[config.mk]
export PLATFORM = asap7
export DESIGN_NAME = vga_timing_gen
export DESIGN_NICKNAME = d
export VERILOG_FILES = /design/src/rtl/vga_timing_gen.sv
export SDC_FILE = /design/constraint.sdc
export NUM_CORES = 1
export LEC_CHECK = 0
export ABC_AREA = 1
export BUFFER_PORTS_ARGS = -buffer_cell BUFx2_ASAP7_75t_R
export CAP_MARGIN = 25
export CORE_MARGIN = 2.5
export CORE_UTILIZATION = 50
export CORNER = TC
export DETAILED_ROUTE_END_ITERATION = 16
export PLACE_DENSITY = 0.73
export SKIP_CTS_REPAIR_TIMING = 1
export SLEW_MARGIN = 0
export SYNTH_ARGS = -nofsm -noshare
export SYNTH_HDL_FRONTEND = slang
export SYNTH_SLANG_ARGS = --single-unit
export TNS_END_PERCENT = 20
[constraint.sdc]
# times in ps, capacitances in fF
create_clock -name CLOCK25 -period 440 [get_ports CLOCK25]
set_clock_uncertainty 5 [all_clocks]
set_input_delay 22 -clock CLOCK25 [delete_from_list [all_inputs] [get_ports CLOCK25]]
set_output_delay 22 -clock CLOCK25 [all_outputs]
set_load 10 [all_outputs]
[src/rtl/vga_timing_gen.sv]
// VGA raster timing generator: h/v counters feed a registered pixel-request
// stage, a sync/visible flag stage, and a registered pin stage 2 cycles later.
module vga_timing_gen #(
  parameter int H_ACTIVE = 640,
  parameter int H_FP     = 16,
  parameter int H_SYNC   = 96,
  parameter int H_BP     = 48,
  parameter int V_ACTIVE = 480,
  parameter int V_FP     = 10,
  parameter int V_SYNC   = 2,
  parameter int V_BP     = 33
) (
  input  logic        CLOCK25,
  input  logic        RESETN,
  input  logic        PLLLOCKED,
  output logic        REQ,
  output logic [9:0]  XPOS,
  output logic [9:0]  YPOS,
  input  logic [23:0] RGBIN,
  output logic        VGA_HS,
  output logic        VGA_VS,
  output logic        VGA_BLANKN,
  output logic [7:0]  VGA_R,
  output logic [7:0]  VGA_G,
  output logic [7:0]  VGA_B,
  output logic        FRAMESTART
);

  localparam logic [9:0] H_LAST = 10'(H_ACTIVE + H_FP + H_SYNC + H_BP - 1);
  localparam logic [9:0] V_LAST = 10'(V_ACTIVE + V_FP + V_SYNC + V_BP - 1);
  localparam logic [9:0] H_VIS  = 10'(H_ACTIVE);
  localparam logic [9:0] V_VIS  = 10'(V_ACTIVE);
  localparam logic [9:0] H_SS   = 10'(H_ACTIVE + H_FP);
  localparam logic [9:0] H_SE   = 10'(H_ACTIVE + H_FP + H_SYNC);
  localparam logic [9:0] V_SS   = 10'(V_ACTIVE + V_FP);
  localparam logic [9:0] V_SE   = 10'(V_ACTIVE + V_FP + V_SYNC);

  typedef enum logic {S_HOLD, S_RUN} state_t;

  state_t     r_state;
  logic [9:0] r_hcnt, r_vcnt;
  logic [9:0] w_hnext, w_vnext;
  logic       w_vis, w_hsync, w_vsync;
  logic       r_hs0_n, r_vs0_n, r_hs1_n, r_vs1_n, r_vis1;

  // Leaving S_HOLD always restarts the raster at (0,0).
  always_comb begin
    w_hnext = '0;
    w_vnext = '0;
    if (r_state == S_RUN) begin
      if (r_hcnt == H_LAST) begin
        w_hnext = '0;
        w_vnext = (r_vcnt == V_LAST) ? '0 : r_vcnt + 10'd1;
      end else begin
        w_hnext = r_hcnt + 10'd1;
        w_vnext = r_vcnt;
      end
    end
  end

  assign w_vis   = (w_hnext < H_VIS) && (w_vnext < V_VIS);
  assign w_hsync = (w_hnext >= H_SS) && (w_hnext < H_SE);
  assign w_vsync = (w_vnext >= V_SS) && (w_vnext < V_SE);

  always_ff @(posedge CLOCK25 or negedge RESETN) begin
    if (!RESETN) begin
      r_state    <= S_HOLD;
      r_hcnt     <= '0;
      r_vcnt     <= '0;
      REQ        <= 1'b0;
      XPOS       <= '0;
      YPOS       <= '0;
      FRAMESTART <= 1'b0;
      r_hs0_n    <= 1'b1;
      r_vs0_n    <= 1'b1;
      r_hs1_n    <= 1'b1;
      r_vs1_n    <= 1'b1;
      r_vis1     <= 1'b0;
      VGA_HS     <= 1'b1;
      VGA_VS     <= 1'b1;
      VGA_BLANKN <= 1'b0;
      VGA_R      <= '0;
      VGA_G      <= '0;
      VGA_B      <= '0;
    end else if (!PLLLOCKED) begin
      // Counters hold; every pipeline stage is flushed so nothing stale survives relock.
      r_state    <= S_HOLD;
      REQ        <= 1'b0;
      XPOS       <= '0;
      YPOS       <= '0;
      FRAMESTART <= 1'b0;
      r_hs0_n    <= 1'b1;
      r_vs0_n    <= 1'b1;
      r_hs1_n    <= 1'b1;
      r_vs1_n    <= 1'b1;
      r_vis1     <= 1'b0;
      VGA_HS     <= 1'b1;
      VGA_VS     <= 1'b1;
      VGA_BLANKN <= 1'b0;
      VGA_R      <= '0;
      VGA_G      <= '0;
      VGA_B      <= '0;
    end else begin
      r_state    <= S_RUN;
      r_hcnt     <= w_hnext;
      r_vcnt     <= w_vnext;
      REQ        <= w_vis;
      XPOS       <= w_vis ? w_hnext : '0;
      YPOS       <= w_vis ? w_vnext : '0;
      FRAMESTART <= (w_hnext == '0) && (w_vnext == '0);
      r_hs0_n    <= ~w_hsync;
      r_vs0_n    <= ~w_vsync;
      r_hs1_n    <= r_hs0_n;
      r_vs1_n    <= r_vs0_n;
      r_vis1     <= REQ;
      VGA_HS     <= r_hs1_n;
      VGA_VS     <= r_vs1_n;
      VGA_BLANKN <= r_vis1;
      {VGA_R, VGA_G, VGA_B} <= r_vis1 ? RGBIN : '0;
    end
  end

endmodule

==> results.sh, run 1 <==
export IMPL_die_h_um=15.8
export IMPL_cp_arrival_ps=425
export IMPL_via_per_inst=5.73
export IMPL_layout_nets=630
export IMPL_synthTopCellsByCount="INVx1 (78), DFFASRHQNx1 (74), NOR2x1 (40), AND3x1 (30), NAND2x1 (24)"
export IMPL_overflow=0
export IMPL_rsz0062_at_grt="no"
export IMPL_rrSetupSlack_ps=65
export IMPL_die_area_sq_um=249
export IMPL_violations="negative hold slack"
export IMPL_pwr_share_seq_pct=41.1
export IMPL_internal_power_w=0.000190
export IMPL_ant_nets=0
export IMPL_status="finished, violations left"
export IMPL_drt_initial_drc_count=40
export IMPL_worstPathCellList="NAND2x2 -> NOR2x2 -> NAND2x2 -> NOR2x2 -> NAND2x1 -> OAI21x1 -> NOR2x1 -> INVx1 -> NOR2x1 -> BUFx6f -> NOR3x2"
export IMPL_dp_cells=606
export IMPL_async_flop_share_pct=100
export IMPL_swShare_pct=39.1
export IMPL_clockBufferDepth=2
export IMPL_critical_path_top_delay_family="simple AND/OR/NAND/NOR gates"
export IMPL_yosys_area_top_type="DFFASRHQNx1"
export IMPL_ff2ff_path_depth=11
export IMPL_num_vias=3928
export IMPL_ys_seq_area_share_pct=48.3
export IMPL_stdcell_count=685
export IMPL_critPathBufInv=2
export IMPL_cts_tree="built"
export IMPL_synth_avg_cell_area_sq_um=0.149
export IMPL_crit_path_top_delay_cell="DFFASRHQNx1"
export IMPL_fin_area_sq_um=74.1
export IMPL_seqCellArea_sq_um=28.1
export IMPL_power_switching_w=0.000122
export IMPL_slew_headroom_pct=34.1
export IMPL_powerDensity_nw_per_um2=4210
export IMPL_start_kind="flip-flop"
export IMPL_synth_cells=391
export IMPL_min_path_type="in -> async"
export IMPL_synthSimpleGateAreaFrac_pct=30.5
export IMPL_nFillCells=544
export IMPL_dieWidth_um=15.8
export IMPL_syn2layout_area_growth_pct=27.5
export IMPL_drv_slew=0
export IMPL_multi_input_area_sq_um=24.4
export IMPL_hold_viol=1
export IMPL_ir_drop_mv=3.06
export IMPL_synth_compound_area_share_pct=10.1
export IMPL_cts_root_buffer="BUFx4"
export IMPL_r2r_end="XPOS[1]$_DFF_PN0_"
export IMPL_synth_fa_ha_area_share_pct=0
export IMPL_max_freq_mhz=2670
export IMPL_hpwl_um=873
export IMPL_holdWs_ps=-1.40
export IMPL_syn_cell_area_sq_um=58.1
export IMPL_ys_flop_type="DFFASRHQNx1"
export IMPL_drc=0
export IMPL_period_share_pct=85.1
export IMPL_cts_htree_levels=3
export IMPL_maxCapViolCount=0
export IMPL_ios=76
export IMPL_ys_types=32
export IMPL_synth_area_leaders="DFFASRHQNx1 (48%), NOR2x1 (6.0%), INVx1 (5.9%)"
export IMPL_drive_above_1_share_pct=34.3
export IMPL_worst_slew_pin_slew_ps=211
export IMPL_fin_crit_ps=375
export IMPL_grt_pass1_wl_um=1760
export IMPL_gp_congestion=0.534
export IMPL_tns_ps=0
export IMPL_end_kind="flip-flop"
export IMPL_synth_comb_area_leader="simple AND/OR/NAND/NOR gates"
export IMPL_worstPathRequired_ps=490
export IMPL_slowest_delay_ps=92
export IMPL_cts_sinks=74
export IMPL_clk_pin_slew_ps=25
export IMPL_routed_wl_um=1210
export IMPL_wl_per_cell_um=1.76
export IMPL_ys_ff_latch=74
export IMPL_synth_most_common_cell="INVx1"
export IMPL_first_global_vias=3416
export IMPL_grt_usage_pct=5.43
export IMPL_initial_core_util_pct=51.6
export IMPL_post_synth_xor_area_fraction_pct=1.41
export IMPL_io_buffer_count=74
export IMPL_cts_buffers=9
export IMPL_synth_warnings=1
export IMPL_drt_first_pass_iters=4
export IMPL_core_sq_um=113
export IMPL_clk_latency_ps=63
export IMPL_clkPwrFrac_pct=38.0
export IMPL_leakage_nw=51.7
export IMPL_grt_max_degree=53
export IMPL_insertedDiodeCount=0
export IMPL_synth_top_area_share_pct=48.3
export IMPL_power_frac_comb_pct=20.9
export IMPL_p_total_w=0.000312
export IMPL_finalSetupViolCount=0
export IMPL_post_dp_cell_area_sq_um=68.0
export IMPL_placementRows=39
export IMPL_path_max_fanout=20
export IMPL_timing_rr_start="r_hcnt[6]$_DFFE_PN0P_"
export IMPL_setup_worst_path_class="reg -> reg"
[power by group through the flow]
| stage | combinational [W] | clock [W] | sequential, W |
|---|---|---|---|
| 5_1_grt | 0.0000679 | 0.000125 | 0.000128 |
| 2_1_floorplan | 0.0000434 | 0 | 0.000132 |
| 6_report | 0.0000650 | 0.000119 | 0.000128 |
| 3_3_place_gp | 0.0000557 | 0 | 0.000132 |
| 4_1_cts | 0.0000561 | 0.000119 | 0.000128 |
| 3_5_place_dp | 0.0000561 | 0 | 0.000132 |
[state kept, by name, summed over array words and instances, names as in the netlist]
name and flops:
r_hs0_n 1, REQ 1, r_vcnt 10, VGA_B 8, XPOS 10, r_state 1, VGA_VS 1, YPOS 9
r_vs0_n 1, VGA_HS 1, r_vis1 1, VGA_G 8, r_hs1_n 1, r_vs1_n 1, FRAMESTART 1, r_hcnt 10
VGA_R 8, VGA_BLANKN 1
[through the flow]
| step | setup WS, ps | util [%] |
|---|---|---|
| 6_report | 65.4 | 65.8 |
| 3_3_place_gp | 74.9 | 60.4 |
| 4_1_cts | 68.3 | 61.7 |
| 2_1_floorplan | 76.3 | - |
| 5_1_grt | 47.6 | 65.8 |
| 3_5_place_dp | 67.6 | 60.4 |
[cell usage in the layout, fill, tap and decap left out, drive strengths merged]
cell	n
BUF	155
INV	90
DFFASRHQN	74
TIEHI	74
NOR2	48
NAND2	32
AND3	30
NOR3	20
AO21	18
AOI21	17
OAI21	16
NAND3	8
AND2	7
XOR2	5
OR3	4
AND4	3
OA21	3
AO221	1
OR2	1
TIELO	1
[worst max-delay path by stage]
stage | startpoint | slack [ps] | end | depth (start not counted)
after floorplan | r_hcnt[0]$_DFFE_PN0P_ | 76 | XPOS[1]$_DFF_PN0_ | 11
after global routing | r_hcnt[6]$_DFFE_PN0P_ | 48 | XPOS[1]$_DFF_PN0_ | 11
after detailed placement | r_hcnt[0]$_DFFE_PN0P_ | 68 | r_vs0_n$_DFF_PN1_ | 11
final | r_hcnt[6]$_DFFE_PN0P_ | 65 | XPOS[1]$_DFF_PN0_ | 11
after CTS | r_hcnt[0]$_DFFE_PN0P_ | 68 | r_vs0_n$_DFF_PN1_ | 11
after global placement | r_hcnt[0]$_DFFE_PN0P_ | 75 | r_vs0_n$_DFF_PN1_ | 11
[layout make-up]
| type | instances | area share, % |
|---|---|---|
| multi-input cells | 213 | 32.9 |
| flip-flops and latches | 74 | 37.9 |
| tie cells | 75 | 4.43 |
| repair buffers | 146 | 14.6 |
| clock inverters | 6 | 0.708 |
| well taps | 78 | 3.07 |
| clock buffers | 9 | 1.24 |
| inverters | 84 | 5.16 |
[kinds of logic after synthesis]
logic type                after synthesis
AOI/OAI and AO/OA                      55
xor gates and xnor gates                5
and+or+nand+nor                       153
buffers and inverters                 102
DFF                                    74
other                                   2
[per-layer routing]
metal  routed length, um  vias up  track usage, %  part of all wire [%]
M1                     -     1534               -                     -
M2                   469     2155            13.0                    39
M3                   574      208            10.1                    48
M4                   116       31            1.78                   9.6
M5                    46        0            1.86                   3.8
M6                     0        0               0                     0
M7                     0        -               0                     0
Power figures use the tool's default switching activity.
==> run 2: changes to the inputs <==
--- a/config.mk
+++ b/config.mk
@@ -9,10 +9,9 @@
 export BUFFER_PORTS_ARGS = -buffer_cell BUFx2_ASAP7_75t_R
 export CAP_MARGIN = 25
 export CORE_MARGIN = 2.5
-export CORE_UTILIZATION = 50
+export CORE_UTILIZATION = 30
 export CORNER = TC
 export DETAILED_ROUTE_END_ITERATION = 16
-export PLACE_DENSITY = 0.73
 export SKIP_CTS_REPAIR_TIMING = 1
 export SLEW_MARGIN = 0
 export SYNTH_ARGS = -nofsm -noshare
==> results.sh, run 2 (synthesis results as in run 1) <==
export IMPL_cts_htree_levels=3
export IMPL_ant_nets=0
export IMPL_cts_buffers=9
export IMPL_crit_path_top_delay_cell="DFFASRHQNx1"
export IMPL_layout_nets=641
export IMPL_maxCapViolCount=0
export IMPL_ir_drop_mv=1.35
export IMPL_timing_rr_start="r_hcnt[6]$_DFFE_PN0P_"
export IMPL_finalSetupViolCount=0
export IMPL_min_path_type="in -> async"
export IMPL_insertedDiodeCount=0
export IMPL_io_buffer_count=74
export IMPL_start_kind="flip-flop"
export IMPL_cts_sinks=74
export IMPL_rsz0062_at_grt="no"
export IMPL_status="finished, violations left"
export IMPL_drc=0
export IMPL_rrSetupSlack_ps=49
export IMPL_core_sq_um=187
export IMPL_post_dp_cell_area_sq_um=68.8
export IMPL_leakage_nw=53.8
export IMPL_powerDensity_nw_per_um2=4320
export IMPL_drive_above_1_share_pct=35.4
export IMPL_path_max_fanout=8
export IMPL_worst_slew_pin_slew_ps=240
export IMPL_ff2ff_path_depth=11
export IMPL_via_per_inst=5.49
export IMPL_cp_depth=11
export IMPL_fin_area_sq_um=75.9
export IMPL_cp_startpoint="r_hcnt[6]$_DFFE_PN0P_"
export IMPL_hpwl_um=920
export IMPL_wl_per_cell_um=1.71
export IMPL_cts_root_buffer="BUFx4"
export IMPL_die_area_sq_um=358
export IMPL_grt_usage_pct=4.04
export IMPL_critical_path_top_delay_family="simple AND/OR/NAND/NOR gates"
export IMPL_worstPathCellList="NAND2x2 -> NOR2x2 -> NAND2x2 -> NOR2x2 -> NAND2x1 -> OAI21x1 -> NOR2x1 -> INVx1 -> NOR2x1 -> BUFx6f -> NOR3x2"
export IMPL_dieWidth_um=18.9
export IMPL_grt_use_m3_pct=6.75
export IMPL_num_vias=3945
export IMPL_period_share_pct=88.8
export IMPL_syn2layout_area_growth_pct=30.6
export IMPL_placementRows=50
export IMPL_most_common_layout_cells="BUFx2 (148), INVx1 (78), DFFASRHQNx1 (74), TIEHIx1 (74), NOR2x1 (40)"
export IMPL_overflow=0
export IMPL_nFillCells=886
export IMPL_worstPathRequired_ps=491
export IMPL_end_kind="flip-flop"
export IMPL_clk_pin_slew_ps=23
export IMPL_violations="negative hold slack"
export IMPL_ios=76
export IMPL_grtUsagem4_pct=1.68
export IMPL_die_h_um=18.9
export IMPL_max_freq_mhz=2560
export IMPL_grt_pass1_wl_um=1840
export IMPL_drv_slew=0
export IMPL_final_common_cell="BUFx2"
export IMPL_post_place_ws_ps=56.3
export IMPL_initial_core_util_pct=31.0
export IMPL_top_regs="XPOS (10), r_hcnt (10), r_vcnt (10)"
export IMPL_m2_usage_pct=10.1
export IMPL_slowest_delay_ps=92
export IMPL_worst_slack_ps=49.2
export IMPL_cts_tree="built"
export IMPL_slew_headroom_pct=25.1
export IMPL_grt_max_degree=53
export IMPL_critPathBufInv=2
export IMPL_hold_viol=3
export IMPL_tns_ps=0
export IMPL_drt_first_pass_iters=4
export IMPL_clk_latency_ps=64
export IMPL_holdWs_ps=-3.18
export IMPL_drt_initial_drc_count=73
export IMPL_clockBufferDepth=2
export IMPL_first_global_vias=3387
export IMPL_cp_arrival_ps=442
export IMPL_routed_wl_um=1230
export IMPL_setup_worst_path_class="reg -> reg"
export IMPL_grt_busiest_layer="M2"
export IMPL_fin_crit_ps=391
export IMPL_gp_congestion=0.550
run 2: changes by cell type in the layout (fill, tap and decap cells not counted):
| cell | change |
|---|---|
| BUFx6f | +1 |
| BUFx10 | +1 |
| BUFx8 | +2 |
| BUFx2 | +10 |
| INVx6 | -1 |
| INVx3 | -2 |
run 2: layout make-up:
type | count | area (sq um) | area share, %
clock buffer | 12 | 1.47 | 1.94
clock inverter | 3 | 0.262 | 0.346
inverter | 84 | 3.82 | 5.03
multi-input combinational | 213 | 24.4 | 32.2
sequential | 74 | 28.1 | 37.0
tap | 100 | 2.92 | 3.84
tie | 75 | 3.28 | 4.32
timing repair buffer | 157 | 11.7 | 15.4
run 2: routing by layer:
| metal | up-vias | routed length (um) |
|---|---|---|
| M4 | 32 | 95 |
| M5 | 0 | 36 |
| M2 | 2191 | 548 |
| M3 | 167 | 546 |
| M1 | 1555 | - |
| M6 | 0 | 0 |
| M7 | - | 0 |
run 2: path summary, 6_finish.rpt:
path,end
min in group CLOCK25,r_vcnt[9]$_DFFE_PN0P_
min reg2reg,r_vs1_n$_DFF_PN1_
max,XPOS[6]$_DFF_PN0_
min,VGA_R[1]$_DFF_PN0_
max in group asynchronous,r_hcnt[6]$_DFFE_PN0P_
max reg2reg,XPOS[6]$_DFF_PN0_
run 2: per-stage QoR:
step | cells | total power [W] | utilization, %
6_report | 718 | 0.000328 | 40.5
4_1_cts | 644 | 0.000322 | 37.6
2_1_floorplan | 464 | 0.000175 | -
3_3_place_gp | 629 | 0.000188 | 36.7
3_5_place_dp | 629 | 0.000189 | 36.7
5_1_grt | 718 | 0.000341 | 40.5
run 2: power breakdown:
group	internal, W	switching [W]
combinational	0.0000218	0.0000436
clock	0.0000647	0.0000699
sequential	0.000125	0.00000338
==> run 3: changes to the inputs <==
--- a/config.mk
+++ b/config.mk
@@ -11,6 +11,7 @@
 export CORE_MARGIN = 2.5
 export CORE_UTILIZATION = 30
 export CORNER = TC
+export CTS_BUF_LIST = BUFx4_ASAP7_75t_R
 export DETAILED_ROUTE_END_ITERATION = 16
 export SKIP_CTS_REPAIR_TIMING = 1
 export SLEW_MARGIN = 0
==> results.sh, run 3 (synthesis results as in run 1) <==
export IMPL_crit_path_top_delay_cell="DFFASRHQNx1"
export IMPL_die_h_um=18.9
export IMPL_holdWs_ps=-1.55
export IMPL_drt_initial_drc_count=71
export IMPL_num_vias=3961
export IMPL_post_place_ws_ps=56.3
export IMPL_syn2layout_area_growth_pct=29.9
export IMPL_clk_latency_ps=64
export IMPL_grt_max_degree=53
export IMPL_status="finished, violations left"
export IMPL_cts_root_buffer="BUFx4"
export IMPL_layout_nets=640
export IMPL_dieWidth_um=18.9
export IMPL_slowest_delay_ps=92
export IMPL_worst_slew_pin_slew_ps=238
export IMPL_p_total_w=0.000306
export IMPL_worst_slack_ps=49.7
export IMPL_max_freq_mhz=2560
export IMPL_initial_core_util_pct=31.0
export IMPL_drv_slew=0
export IMPL_worstPathRequired_ps=490
export IMPL_min_path_type="in -> async"
export IMPL_fin_crit_ps=390
export IMPL_worstPathCellList="NAND2x2 -> NOR2x2 -> NAND2x2 -> NOR2x2 -> NAND2x1 -> OAI21x1 -> NOR2x1 -> INVx1 -> NOR2x1 -> BUFx6f -> NOR3x2"
export IMPL_ir_drop_mv=1.32
export IMPL_hold_viol=1
export IMPL_insertedDiodeCount=0
export IMPL_core_sq_um=187
export IMPL_violations="negative hold slack"
export IMPL_hpwl_um=920
export IMPL_top_regs="XPOS (10), r_hcnt (10), r_vcnt (10)"
export IMPL_stdcell_count=717
export IMPL_cts_buffers=9
export IMPL_critical_path_top_delay_family="simple AND/OR/NAND/NOR gates"
export IMPL_placementRows=50
export IMPL_setup_worst_path_class="reg -> reg"
export IMPL_clockBufferDepth=2
export IMPL_via_per_inst=5.52
export IMPL_gp_congestion=0.550
export IMPL_end_kind="flip-flop"
export IMPL_io_buffer_count=74
export IMPL_cp_arrival_ps=441
export IMPL_clk_pin_slew_ps=23
export IMPL_start_kind="flip-flop"
export IMPL_maxCapViolCount=0
export IMPL_tns_ps=0
export IMPL_first_global_vias=3388
export IMPL_ios=76
export IMPL_leakage_nw=53.1
export IMPL_finalSetupViolCount=0
export IMPL_cts_sinks=74
export IMPL_ant_nets=0
export IMPL_cts_tree="built"
export IMPL_critPathBufInv=2
export IMPL_grt_pass1_wl_um=1840
export IMPL_final_common_cell="BUFx2"
export IMPL_die_area_sq_um=358
export IMPL_routed_wl_um=1230
export IMPL_drt_first_pass_iters=4
export IMPL_most_common_layout_cells="BUFx2 (147), INVx1 (78), DFFASRHQNx1 (74), TIEHIx1 (74), NOR2x1 (40)"
export IMPL_drc=0
export IMPL_dp_cells=629
export IMPL_period_share_pct=88.7
export IMPL_overflow=0
export IMPL_slew_headroom_pct=25.6
export IMPL_path_max_fanout=8
export IMPL_rsz0062_at_grt="no"
export IMPL_cts_htree_levels=3
export IMPL_grt_usage_pct=4.03
export IMPL_powerDensity_nw_per_um2=4050
export IMPL_wl_per_cell_um=1.71
export IMPL_drive_above_1_share_pct=35.3
## run 3: cell types whose count changed in the layout (fill, tap and decap cells not counted)
cell | before | now
BUFx2 | 148 | 147
BUFx8 | 2 | 0
BUFx10 | 1 | 0
INVx2 | 3 | 6
## run 3: area by class of cell
cell class	count	area (sq um)
fill	888	112
inverter	84	3.82
tap	100	2.92
clock buffer	9	0.919
clock inverter	6	0.437
timing repair buffer	156	11.6
sequential	74	28.1
multi-input combinational	213	24.4
tie	75	3.28
## run 3: final timing paths
| path | start | end | slack (ps) | cells after the start |
|---|---|---|---|---|
| max | r_hcnt[6]$_DFFE_PN0P_ | XPOS[6]$_DFF_PN0_ | 50 | 11 |
| min | RESETN | VGA_R[1]$_DFF_PN0_ | -2 | 2 |
| max reg2reg | r_hcnt[6]$_DFFE_PN0P_ | XPOS[6]$_DFF_PN0_ | 50 | 11 |
| min reg2reg | r_vs0_n$_DFF_PN1_ | r_vs1_n$_DFF_PN1_ | 39 | 1 |
| max in group asynchronous | RESETN | r_hcnt[6]$_DFFE_PN0P_ | 291 | 3 |
| min in group CLOCK25 | RGBIN[6] | VGA_B[6]$_DFF_PN0_ | 3 | 4 |
## run 3: power breakdown
part	switching [W]	internal [W]
clock	0.0000704	0.0000419
sequential	0.00000338	0.000125
combinational	0.0000436	0.0000217
## run 3: routing by layer
metal  vias up  routed length, um  global-route usage [%]
M4          28                 98                    1.84
M3         169                547                    6.75
M5           0                 33                    1.26
M2        2210                547                    10.0
M1        1554                  -                       -
M7           -                  0                       0
M6           0                  0                       0
## run 3: through the flow
step                      cell area (sq um)  utilization (%)
after floorplan                        61.3                -
after global placement                 68.8             36.7
after detailed placement               68.8             36.7
after CTS                              70.1             37.4
after global routing                   75.5             40.3
final                                  75.5             40.3
